`src/rtl/barrel_shift_unit.sv`:
```
// Multi-mode shift register: loads an operand, applies the requested shift in
// chunks of at most MAXSTEP positions per clock, then holds the result and pulses done.
module barrel_shift_unit #(
  parameter int unsigned WIDTH   = 8,
  parameter int unsigned MAXSTEP = WIDTH - 1,
  localparam int unsigned AW     = $clog2(WIDTH)
) (
  input  logic             clk,
  input  logic             clear,
  input  logic             load,
  input  logic [WIDTH-1:0] DataIn,
  input  logic [2:0]       mode,
  input  logic [AW-1:0]    AMT,
  output logic [WIDTH-1:0] R,
  output logic             busy,
  output logic             done
);

  typedef enum logic [1:0] {
    ST_IDLE  = 2'd0,
    ST_SHIFT = 2'd1,
    ST_DONE  = 2'd2
  } state_t;

  localparam logic [2:0]    MODE_SLL = 3'b001;
  localparam logic [2:0]    MODE_SRL = 3'b010;
  localparam logic [2:0]    MODE_SRA = 3'b011;
  localparam logic [2:0]    MODE_ROL = 3'b100;
  localparam logic [2:0]    MODE_ROR = 3'b101;
  localparam logic [AW-1:0] STEP_MAX = AW'(MAXSTEP);

  state_t           state;
  state_t           state_next;
  logic [AW-1:0]    rem;
  logic [AW-1:0]    rem_next;
  logic [AW-1:0]    step;
  logic [2:0]       mode_q;
  logic [2:0]       mode_next;
  logic [WIDTH-1:0] r_next;

  // Modes 000 and 11x leave the operand untouched.
  function automatic logic is_pass(input logic [2:0] m);
    is_pass = (m == 3'b000) || (m[2:1] == 2'b11);
  endfunction

  // One partial shift of v by s positions; rotates use a doubled vector so the
  // bits leaving one end re-enter at the other.
  function automatic logic [WIDTH-1:0] shift_op(input logic [2:0]       m,
                                                input logic [WIDTH-1:0] v,
                                                input logic [AW-1:0]    s);
    logic [2*WIDTH-1:0] dbl;
    dbl      = {v, v};
    shift_op = v;
    case (m)
      MODE_SLL: shift_op = v << s;
      MODE_SRL: shift_op = v >> s;
      MODE_SRA: shift_op = WIDTH'($signed(v) >>> s);
      MODE_ROL: begin
        dbl      = dbl << s;
        shift_op = dbl[2*WIDTH-1:WIDTH];
      end
      MODE_ROR: begin
        dbl      = dbl >> s;
        shift_op = dbl[WIDTH-1:0];
      end
      default:  shift_op = v;
    endcase
  endfunction

  // Next-state and datapath decode.
  always_comb begin
    state_next = state;
    r_next     = R;
    rem_next   = rem;
    mode_next  = mode_q;
    step       = '0;
    case (state)
      ST_IDLE, ST_DONE: begin
        if (load) begin
          r_next     = DataIn;
          rem_next   = AMT;
          mode_next  = mode;
          state_next = ((AMT == '0) || is_pass(mode)) ? ST_DONE : ST_SHIFT;
        end else if (state == ST_DONE) begin
          state_next = ST_IDLE;
        end
      end
      ST_SHIFT: begin
        step     = (rem > STEP_MAX) ? STEP_MAX : rem;
        r_next   = shift_op(mode_q, R, step);
        rem_next = rem - step;
        if (rem_next == '0) begin
          state_next = ST_DONE;
        end
      end
      default: state_next = ST_IDLE;
    endcase
  end

  // State, datapath and status registers; busy/done track the next state so
  // they line up with the state they describe.
  always_ff @(posedge clk or posedge clear) begin
    if (clear) begin
      state  <= ST_IDLE;
      R      <= '0;
      rem    <= '0;
      mode_q <= 3'b000;
      busy   <= 1'b0;
      done   <= 1'b0;
    end else begin
      state  <= state_next;
      R      <= r_next;
      rem    <= rem_next;
      mode_q <= mode_next;
      busy   <= (state_next == ST_SHIFT);
      done   <= (state_next == ST_DONE);
    end
  end

endmodule

```
`config.mk`:
```
export PLATFORM = ihp-sg13g2
export DESIGN_NAME = barrel_shift_unit
export DESIGN_NICKNAME = d
export VERILOG_FILES = /design/src/rtl/barrel_shift_unit.sv
export SDC_FILE = /design/constraint.sdc
export NUM_CORES = 1
export LEC_CHECK = 0
export ABC_AREA = 1
export BUFFER_PORTS_ARGS = -buffer_cell sg13g2_buf_1
export CORE_UTILIZATION = 50
export CTS_CLUSTER_DIAMETER = 200
export DETAILED_ROUTE_END_ITERATION = 10
export PLACE_DENSITY = 0.7
export SKIP_CTS_REPAIR_TIMING = 1
export SYNTH_ARGS = -nofsm -noshare
export SYNTH_HDL_FRONTEND = slang
export SYNTH_SLANG_ARGS = --single-unit
```
`constraint.sdc`:
```
create_clock -name clk -period 1.15 [get_ports clk]
set_input_delay 0.345 -clock clk [delete_from_list [all_inputs] [get_ports clk]]
set_output_delay 0.345 -clock clk [all_outputs]
set_load 0.03 [all_outputs]
```
* After elaboration in Yosys (flattened, before gate mapping)
Cells that the tools add are included.
** Operators by class
- Reductions and logical operators :: 11
- Add/subtract/negate cells :: 1
- Shift operators :: 5
- Equal/unequal tests :: 12
- Multiplexer cells :: 10
** Operators by type and width (count)
- $pmux W8 S5 :: 1
- $pmux W8 S2 :: 1
- $shl A16 B3 Y16 :: 1
- $shr A16 B3 Y8 :: 1
- $logic_not A3 Y1 :: 3
- $mux W2 :: 4
- $mux W8 :: 1
- $shl A8 B3 Y8 :: 1
- $shr A8 B3 Y8 :: 1
- $sshr A8 B3 Y8 :: 1
- $eq A2 B2 Y1 const B :: 3
- $eq A3 B2 Y1 const B :: 2
- $eq A3 B3 Y1 const B :: 2
- $ne A6 B1 Y1 const B :: 1
- $pmux W3 S2 :: 1
- $eq A2 B1 Y1 const B :: 2
- $pmux W2 S2 :: 1
- $reduce_and A2 Y1 :: 2
- $eq A3 B1 Y1 const B :: 1
- $mux W3 :: 1
- $reduce_and A3 Y1 :: 1
- $sub A3 B3 Y3 :: 1
- $logic_not A2 Y1 :: 1
- $logic_or A1 B1 Y1 :: 2
- 3 further kinds :: 3
** Storage, ports and cells
- Output and inout port bits :: 10
- Register bits after elaboration :: 18
- Logic and storage cells :: 45
- Input bits :: 17

* Logic depth before layout (Yosys ltp)
Gate-level depths: netlist of the first run.
- Word-level depth :: 7
- Depth in mapped cells :: 13
- Mapped depth without buffers :: 13

* Least setup slack after synthesis of the first run
No wires, ideal clock.
- Path kind :: flip-flop to flip-flop
- Start point :: reg state[0]
- End point :: reg R[1]
- Cell stages (with the launch flop) :: 10
- Setup slack :: 0.109 ns
- Period minus slack after synthesis :: 1.041 ns
- Data required time :: 1.031 ns
- Setup time :: 0.119 ns
- Path buffers :: 0
- Data arrival time :: 0.922 ns
- Cells stage by stage :: dfrbpq_1 inv_4 nor2_2 inv_4 nor2_1 inv_1 o21ai_1 nand2_1 nand2b_1 nand2_1
** On the way
- Longest elaborated chain between the ends :: 4
- Elaborated cells on any way between the ends :: 9
- Those cells by class :: eq/ne (4); mux (1); reduce/logical (4)
** Ends and longest elaborated chain
- start: declaration :: RTL line 32 : state_t state;
- start signal: assignment :: RTL line 111 : state <= state_next;
- $eq A2 B2 Y1 / $logic_not A2 Y1 (equally long branches) :: RTL line 77 : case (state)
- $reduce_or A2 Y1 :: RTL line 77
- $ne A2 B2 Y1 (no line) / $reduce_bool A2 Y1 (equally long branches)
- $reduce_and A3 Y1 (no line)
- end signal: assignment :: RTL line 112 : R <= r_next;
- end: declaration :: RTL line 14 : output logic [WIDTH-1:0] R,
Several ways; a longest one is shown, not always the timed one.
A chain may end at the register's enable or synchronous reset.

* Worst setup path after layout of the first run
- Start point :: reg mode_q[1]
- End point :: reg R[3]
** On the way
- Longest elaborated chain between the ends :: 3
- Elaborated cells on any way between the ends :: 9
- Those cells by class :: eq/ne (6); mux (2); reduce/logical (1)
** Ends and longest elaborated chain
- start: declaration :: RTL line 37 : logic [2:0] mode_q;
- start signal: assignment :: RTL line 114 : mode_q <= mode_next;
- $eq A3 B3 Y1 (tied with other cells)
- $pmux W8 S5 / $ne A6 B1 Y1 (equally long branches)
- $pmux W8 S2 / $reduce_and A3 Y1 (equally long branches)
Several ways; a longest one is shown, not always the timed one.

==> flow_metrics.tcl, run 1 <==
set metrics [dict create \
    start_kind "flop" \
    worstPathMaxFanout 8 \
    crit_required_ps 1210 \
    slew_headroom 0.9249 \
    worstMarginPinSlew_ps 188.3 \
    routabilityCongestion 0.5545 \
    path_clk_slew_ps 40 \
    cp_data_arrival_time_ps 1150 \
    n_antenna_cell 0 \
    fin_crit_sh 0.9513 \
    die_w_um 109.1 \
    wl_metal3_um 2868 \
    synth_fp_nets 263 \
    wire_per_inst_um 20.37 \
    core_region_area_um2 5274 \
    hold_ws_ps 328.9 \
    fin_area_um2 3415 \
    wirelength_um 6295 \
    min_period_ps 1094 \
    fmax_mhz 914.1 \
    avgViaCountPerCell 5.647 \
    start_util 0.5205 \
    route.detailed.drc 0 \
    root_buffer "buf_4" \
    min_path_type "reg -> reg" \
    grt_max_degree 9 \
    syn_area_um2 2745 \
    rsz0062_at_grt "yes" \
    p_leak_nw 139.4 \
    grtUsageTotal 0.07542 \
    drt-initial-drc-count 191 \
    final-max-slew-violation-count 0 \
    clkSinkCount 16 \
    setup_tns_ps 0 \
    grt_pass1_vias 1802 \
    ios 27 \
    setup_viol 0 \
    hold_start "mode_q[2]" \
    wl_metal2_um 3087 \
    timing.rr.start "mode_q[1]" \
    std_cell_rows 19 \
    grt.overflow.total 0 \
    hold_viol 0 \
    maxCapViolations 0 \
    avgSynthCellArea_um2 11.16 \
    startpoint "mode_q[1]" \
    drt_first_pass_iters 4 \
    synth_area_leaders "dfrbpq_1 (29%), nand2_1 (23%), nand3_1 (9.9%)" \
    power_density_nw_per_um2 663.3 \
    yosysSeqAreaShare 0.2855 \
    dieArea_um2 11900 \
    synthToLayoutAreaGrowth_pct 24.39 \
    die_h_um 109.1 \
    nNetsFinal 328 \
    ant_nets 0 \
    hpwl_um 5120 \
    cp-end-kind "flop" \
    cts.path.max_buffers 2 \
    io_buffers 26 \
    vias 1745 \
    synth_top_cell_by_area "dfrbpq_1" \
    stdcell_count 309 \
    wl_metal4_um 339 \
    ys_types 27 \
    synth_warnings 1 \
    clk_latency_ps 180 \
    cts_tree "done" \
    skew_ps 3.089 \
    worstSetupPathType "reg -> reg" \
    antenna_found_initial 0 \
    drv_fanout 0 \
    peakVddDrop_v 0.01029 \
    syn_inst 246 \
    synth_top_area_frac 0.2855 \
    ys_seq_elements 16 \
    place_area_um2 3146 \
    nWellTaps 0 \
    outcome "finished clean" \
    drive_above_1_share 0.2071 \
    cts_buffers 5 \
    grt_pass1_wl_um 10140 \
    place_inst 297 \
    cts-htree-levels 2 \
]
-- cell usage after synthesis --
master and number:
dfrbpq_1 16, nor2_2 3, nor3_2 2, a21oi_1 16, buf_8 2, and2_1 3, a22oi_1 1, a21o_1 1
mux2_1 1, nand2b_1 3, buf_1 1, o21ai_1 12, nand4_1 1, inv_2 2, nor2b_1 2, nand2_1 88
inv_4 6, a221oi_1 1, a21oi_2 2, inv_1 12, nand3_1 30, xnor2_1 1, nor2_1 26, buf_4 3
nand2_2 5, and3_1 2, nor3_1 4
-- per-stage QoR --
stage               setup slack, ps  total power, mW  utilization
floorplan                     109.1            1.582            -
global placement              37.18            1.872       0.5965
detailed placement            27.65            1.870       0.5965
CTS                           13.15            2.154       0.6103
global route                 -42.52            2.408       0.6474
finish                        56.00            2.265       0.6474
-- flip-flops by register name, indices dropped and copies added (netlist names) --
name    flops
R           8
rem         3
done        1
mode_q      3
state       1
-- layout make-up --
class	count	area, um^2
inverter	20	154.2
fill	272	1860
sequential	16	792.9
multi-input combinational	204	1791
timing repair buffer	64	604.2
clock buffer	5	72.58
-- critical path, stage by stage, from the launching register on --
cell	delay, ps
dfrbpq_2	200
buf_2	80
nor3_2	90
buf_8	110
inv_8	30
nand2_2	70
o21ai_1	90
buf_1	90
nand3_1	40
nand3_1	110
a21oi_1	80
-- layer usage --
layer | part of all wire | vias up | GRT usage
Metal1 | - | 938 | -
Metal2 | 0.49 | 746 | 0.1797
Metal3 | 0.46 | 61 | 0.1280
Metal4 | 0.054 | 0 | 0.0004019
Metal5 | 0 | - | 0
-- kinds of logic after synthesis --
logic type	share of synthesized area
and+or+nand+nor	0.4970
AOI/OAI and AO/OA	0.1170
buffers and inverters	0.08857
DFF	0.2855
xor gates and xnor gates	0.005288
muxes	0.006609
-- worst paths after layout --
kind / to / slack [ps] / cells past startpoint
setup / recovery: R[3] / 60 / 10
hold / removal: mode_q[2] / 330 / 2
setup reg to reg: R[3] / 60 / 10
hold reg to reg: mode_q[2] / 330 / 2
max in group asynchronous: mode_q[0] / 460 / 4
min in group asynchronous: rem[0] / 480 / 2
-- cell usage in the layout (no fill, tap or decap), drive strengths merged --
cell type  instances
a21oi             18
a221oi             1
and3               2
nand4              1
o21ai             12
nor2b              2
xnor2              1
mux2               1
inv               20
nand3             30
nor3               6
and2               3
nand2b             3
buf               69
nand2             93
nor2              29
a22oi              1
a21o               1
dfrbpq            16
-- where the power goes --
part	internal, mW	switching [mW]
clock network	0.159	0.120
registers	0.893	0.101
logic	0.387	0.604
No activity file was read; power rests on OpenSTA's default activity.
==> run 2, diff against run 1 <==
--- a/config.mk
+++ b/config.mk
@@ -7,10 +7,10 @@
 export LEC_CHECK = 0
 export ABC_AREA = 1
 export BUFFER_PORTS_ARGS = -buffer_cell sg13g2_buf_1
-export CORE_UTILIZATION = 50
+export CORE_UTILIZATION = 58
 export CTS_CLUSTER_DIAMETER = 200
 export DETAILED_ROUTE_END_ITERATION = 10
-export PLACE_DENSITY = 0.7
+export PLACE_DENSITY = 0.8
 export SKIP_CTS_REPAIR_TIMING = 1
 export SYNTH_ARGS = -nofsm -noshare
 export SYNTH_HDL_FRONTEND = slang
==> constraint.sdc (replaced) <==
create_clock -name clk -period 1.2 [get_ports clk]
set_input_delay 0.36 -clock clk [delete_from_list [all_inputs] [get_ports clk]]
set_output_delay 0.36 -clock clk [all_outputs]
set_load 0.03 [all_outputs]
==> run 2 against run 1 <==
Net effect: routed wire length is 1.6% lower; core utilization is 5.7 points higher; clock skew up 1.4 ps; critical path depth stayed put; first-iteration DRC count decreased by 25%; hold slack better by 3.0 ps; largest power group unchanged; highest routed layer is now Metal5.
==> flow_metrics.tcl, run 2 (synthesized netlist as in run 1, its figures left out) <==
set metrics [dict create \
    largest_reg_flops 8 \
    peakVddDrop_v 0.006629 \
    min_path_type "reg -> reg" \
    skew_ps 4.518 \
    start_util 0.6268 \
    ant_nets 0 \
    cts_buffers 5 \
    multi_input_area_um2 1722 \
    cp_data_arrival_time_ps 1170 \
    die_w_um 103.8 \
    avgViaCountPerCell 6.017 \
    top_register "R" \
    synthToLayoutAreaGrowth_pct 12.43 \
    worstSetupPathType "reg -> reg" \
    wire_per_inst_um 21.14 \
    grt_max_degree 9 \
    cts_tree "done" \
    cp-end-kind "flop" \
    maxCapViolations 0 \
    grt_pass1_vias 1778 \
    grtUsageTotal 0.08264 \
    fin_crit_sh 0.9371 \
    drv_fanout 0 \
    power.total_mw 1.964 \
    clkSinkCount 16 \
    worstPathMaxFanout 8 \
    drive_above_1_share 0.1195 \
    final_common_cell "nand2_1" \
    start_kind "flop" \
    final.fill_count 261 \
    drt-initial-drc-count 144 \
    fmax_mhz 889.3 \
    dieArea_um2 10770 \
    wirelength_um 6194 \
    hpwl_um 5011 \
    vias 1763 \
    slowest_stage "dfrbpq_2" \
    std_cell_rows 17 \
    core_region_area_um2 4380 \
    seq_area_um2 791.1 \
    critical_path.cell_chain "inv_4 > nor3_2 > buf_8 > inv_4 > nand2_2 > buf_1 > nand3_1 > nand3_1 > nand3_1 > a21oi_1" \
    min_period_ps 1125 \
    routabilityCongestion 0.5263 \
    route.detailed.drc 0 \
    antenna_found_initial 0 \
    outcome "finished clean" \
    p_leak_nw 89.78 \
    nNetsFinal 312 \
    grt.overflow.total 0 \
    slew_headroom 0.9251 \
    nWellTaps 0 \
    crit_required_ps 1250 \
    cp_common_cell "nand3_1" \
    cts.path.max_buffers 2 \
    drt_first_pass_iters 5 \
    ios 27 \
    crit_buf_inv 4 \
    cts-htree-levels 2 \
    setup_tns_ps 0 \
    clk_latency_ps 170 \
    grt_pass1_wl_um 10030 \
    critPathTopFamily "simple AND/OR/NAND/NOR gates" \
    setup_viol 0 \
    io_buffers 26 \
    rsz0062_at_grt "yes" \
    utilization 0.7046 \
    regToRegSetupSlack_ps 80 \
    cpPeakStageDelay_ps 230 \
    final-max-slew-violation-count 0 \
    n_antenna_cell 0 \
    path_clk_slew_ps 50 \
    worstMarginPinSlew_ps 187.8 \
    top_regs "R: 8 flops, mode_q: 3 flops, rem: 3 flops" \
    die_h_um 103.8 \
    hold_viol 0 \
    root_buffer "buf_2" \
    power_density_nw_per_um2 636.4 \
    layout_common_cells "nand2_1 (88), buf_1 (43), nand3_1 (30), nor2_1 (25), a21oi_1 (16)" \
]
[run 2: through the flow]
step                      cell area (um^2)  setup slack, ps  hold slack, ps  std cells
after floorplan                       2745            159.1           320.1        246
after global placement                2963            52.08           321.2        282
after detailed placement              2963            33.89           315.0        282
after CTS                             3008            9.469           330.0        287
after global routing                  3086           -17.93           354.7        293
final                                 3086            75.49           331.8        293
[run 2: final cells by class]
| class | instances | area share |
|---|---|---|
| clock buffer | 5 | 0.01470 |
| timing repair buffer | 48 | 0.1240 |
| sequential | 16 | 0.2563 |
| inverter | 20 | 0.04703 |
| multi-input combinational | 204 | 0.5579 |
[run 2: metal layers]
layer / track usage / wire length [um]
Metal3: 0.1362 / 2866
Metal2: 0.2024 / 2949
Metal4: 0 / 364
Metal5: 0 / 14
[run 2: report_power, final]
group / switching, mW / internal (mW)
registers: 0.0945 / 0.851
logic: 0.541 / 0.285
clock network: 0.110 / 0.0824
total: 0.746 / 1.22
[run 2: final timing paths]
check | start | to | depth (start not counted)
max | mode_q[2] | R[4] | 10
min | R[1] | R[1] | 2
max reg2reg | mode_q[2] | R[4] | 10
min reg2reg | R[1] | R[1] | 2
max in group asynchronous | clear | R[4] | 3
min in group asynchronous | clear | rem[0] | 2
[run 2: tightest hold or removal path: stages, from the launching register on]
cell and delay (ps):
dfrbpq_1 210, nand2_1 50, nand2_1 40
==> run 3, diff against run 2 <==
--- a/config.mk
+++ b/config.mk
@@ -5,12 +5,13 @@
 export SDC_FILE = /design/constraint.sdc
 export NUM_CORES = 1
 export LEC_CHECK = 0
-export ABC_AREA = 1
 export BUFFER_PORTS_ARGS = -buffer_cell sg13g2_buf_1
 export CORE_UTILIZATION = 58
 export CTS_CLUSTER_DIAMETER = 200
+export CTS_CLUSTER_SIZE = 5
 export DETAILED_ROUTE_END_ITERATION = 10
-export PLACE_DENSITY = 0.8
+export PLACE_DENSITY = 0.79
+export SETUP_SLACK_MARGIN = 0.2
 export SKIP_CTS_REPAIR_TIMING = 1
 export SYNTH_ARGS = -nofsm -noshare
 export SYNTH_HDL_FRONTEND = slang
==> run 3 against run 2 <==
Net effect: the run now ends with negative setup slack unresolved; die area increased by 1.9%; maximum frequency decreased by 11%; critical path depth decreased by 3; core utilization increased by 9.8 points; sequential cell count unchanged; clock power increased by 34%; cell count decreased by 9.6%; register-to-register slack got worse by 150 ps; sequential power increased by 4.8%; non-clock buffer count increased by 34; synthesized cell count decreased by 22%; clock-buffer cell count increased by 3; highest routed layer unchanged.
==> flow_metrics.tcl, run 3 <==
set metrics [dict create \
    nWellTaps 0 \
    antenna_found_initial 0 \
    final.fill_count 177 \
    synthToLayoutAreaGrowth_pct 33.74 \
    seq_area_um2 807.4 \
    syn_area_um2 2823 \
    power_frac_comb 0.514 \
    yosysSeqAreaShare 0.2777 \
    synth_warnings 1 \
    syn_inst 191 \
    drt-initial-drc-count 306 \
    stdcell_count 265 \
    io_buffers 26 \
    min_period_ps 1270 \
    crit_required_ps 1250 \
    avgViaCountPerCell 7.370 \
    routabilityCongestion 0.4921 \
    avgSynthCellArea_um2 14.78 \
    drive_above_1_share 0.2113 \
    top_register "R" \
    cts_tree "done" \
    final-max-slew-violation-count 0 \
    clock_power_share 0.101 \
    cp_data_arrival_time_ps 1320 \
    worstSetupPathType "reg -> reg" \
    die_w_um 104.8 \
    drv_fanout 0 \
    std_cell_rows 18 \
    cts-htree-levels 2 \
    hpwl_um 5391 \
    hold_viol 0 \
    synth.most_common_cell "o21ai_1" \
    synth_top_area_frac 0.2777 \
    final_common_cell "buf_1" \
    wire_per_inst_um 31.19 \
    p_int_mw 1.668 \
    cp-end-kind "flop" \
    clk_latency_ps 200 \
    setup_tns_ps -247.2 \
    top_regs "R: 8 flops, mode_q: 3 flops, rem: 3 flops" \
    fin_crit_sh 1.058 \
    grt.overflow.total 0 \
    start_util 0.6003 \
    n_antenna_cell 0 \
    cts.path.max_buffers 2 \
    nNetsFinal 281 \
    power.total_mw 2.571 \
    root_buffer "buf_2" \
    synth_area_leaders "dfrbpq_1 (28%), mux4_1 (13%), o21ai_1 (6.1%)" \
    ios 27 \
    seqPwrFrac 0.386 \
    place_inst 240 \
    synthTopCellsByCount "o21ai_1 (19), nand2_1 (17), a21oi_1 (16), dfrbpq_1 (16)" \
    dieArea_um2 10980 \
    route.detailed.drc 0 \
    synth_top_cell_by_area "dfrbpq_1" \
    die_h_um 104.8 \
    p_switching_mw 0.9034 \
    largest_reg_flops 8 \
    skew_ps 11.00 \
    layout_common_cells "buf_1 (56), o21ai_1 (19), buf_8 (17), nand2_1 (16), a21oi_1 (15)" \
    clkSinkCount 16 \
    synth_fp_nets 208 \
    min_path_type "reg -> reg" \
    p_leak_nw 93.77 \
    grtUsageTotal 0.09081 \
    path_clk_slew_ps 70 \
    maxCapViolations 0 \
    core_region_area_um2 4703 \
    multi_input_area_um2 1843 \
    grt_max_degree 9 \
    grt_pass1_wl_um 10970 \
    ant_nets 0 \
    wirelength_um 8266 \
    ys_seq_elements 16 \
    vias 1953 \
    setup_viol 6 \
    fmax_mhz 787.6 \
    outcome "finished, violations left" \
    power_density_nw_per_um2 681.0 \
    slew_headroom 0.9018 \
    peakVddDrop_v 0.006313 \
    hold_ws_ps 325.4 \
    ys_types 29 \
    swShare 0.3514 \
    cts_buffers 5 \
    ys.flop_type "dfrbpq_1" \
    grt_pass1_vias 1742 \
    worstMarginPinSlew_ps 246.1 \
    drt_first_pass_iters 4 \
    start_kind "flop" \
    violations "negative setup slack" \
    worstPathMaxFanout 5 \
    rsz0062_at_grt "yes" \
    setup_slack_ps -69.72 \
]
[run 3: cell count changes in the layout (fill, tap and decap cells not counted), sizes merged, moves of 7 or more]
cell	previous run	this run
inv	20	9
a221oi	1	10
mux2	1	8
o21ai	12	19
nor2	29	6
nand3	30	8
mux4	0	10
nand2	93	18
buf	53	90
[run 3: cells by family (layout without fill, tap and decap cells)]
kind of cell / Yosys count / after routing / share of synthesized area
AOI/OAI and AO/OA: 58 / 58 / 0.2184
and+or+nand+nor: 74 / 74 / 0.2372
DFF: 16 / 16 / 0.2777
buffers and inverters: 25 / 99 / 0.08034
muxes: 18 / 18 / 0.1864
[run 3: worst paths after layout]
kind                       cells past startpoint      start     end  slack (ps)
max                                            7  mode_q[1]    R[7]         -70
min                                            1   state[0]  rem[1]         330
max reg2reg                                    7  mode_q[1]    R[7]         -70
min reg2reg                                    1   state[0]  rem[1]         330
max in group asynchronous                      3      clear  rem[1]         520
min in group asynchronous                      2      clear    R[0]         540
[run 3: worst max-delay path, stage by stage (launching register included)]
cell	delay [ps]
dfrbpq_2	220
nand3b_1	110
buf_4	110
o21ai_1	150
mux2_1	160
a22oi_1	80
or2_1	130
a221oi_1	160
[run 3: stage by stage]
step / util / setup slack [ps] / instance area (um^2)
6_report: 0.8029 / -69.72 / 3776
5_1_grt: 0.8029 / -154.1 / 3776
4_1_cts: 0.6983 / -130.6 / 3284
3_5_place_dp: 0.6840 / -107.9 / 3217
3_3_place_gp: 0.6840 / 18.64 / 3217
2_1_floorplan: - / 76.42 / 2883
[run 3: power groups by stage]
stage               registers, mW  logic, mW  clock network [mW]
floorplan                   0.986      0.669                   0
global placement            0.963      0.911                   0
detailed placement          0.969      0.939                   0
CTS                         0.958      0.944               0.252
global route                 1.00       1.39               0.286
finish                      0.991       1.32               0.258
[run 3: final cells by class]
class / instances / share of cell area
Multi-Input combinational cell: 150 / 0.4882
Timing Repair Buffer: 82 / 0.2672
Sequential cell: 16 / 0.2138
Clock buffer: 8 / 0.01778
Inverter: 9 / 0.01297
[run 3: routing by layer]
metal,vias to the layer above,wire (um),global-route usage
Metal1,885,-,-
Metal2,864,3791,0.2400
Metal3,180,3138,0.1242
Metal4,24,1173,0.01525
Metal5,-,163,0.001019
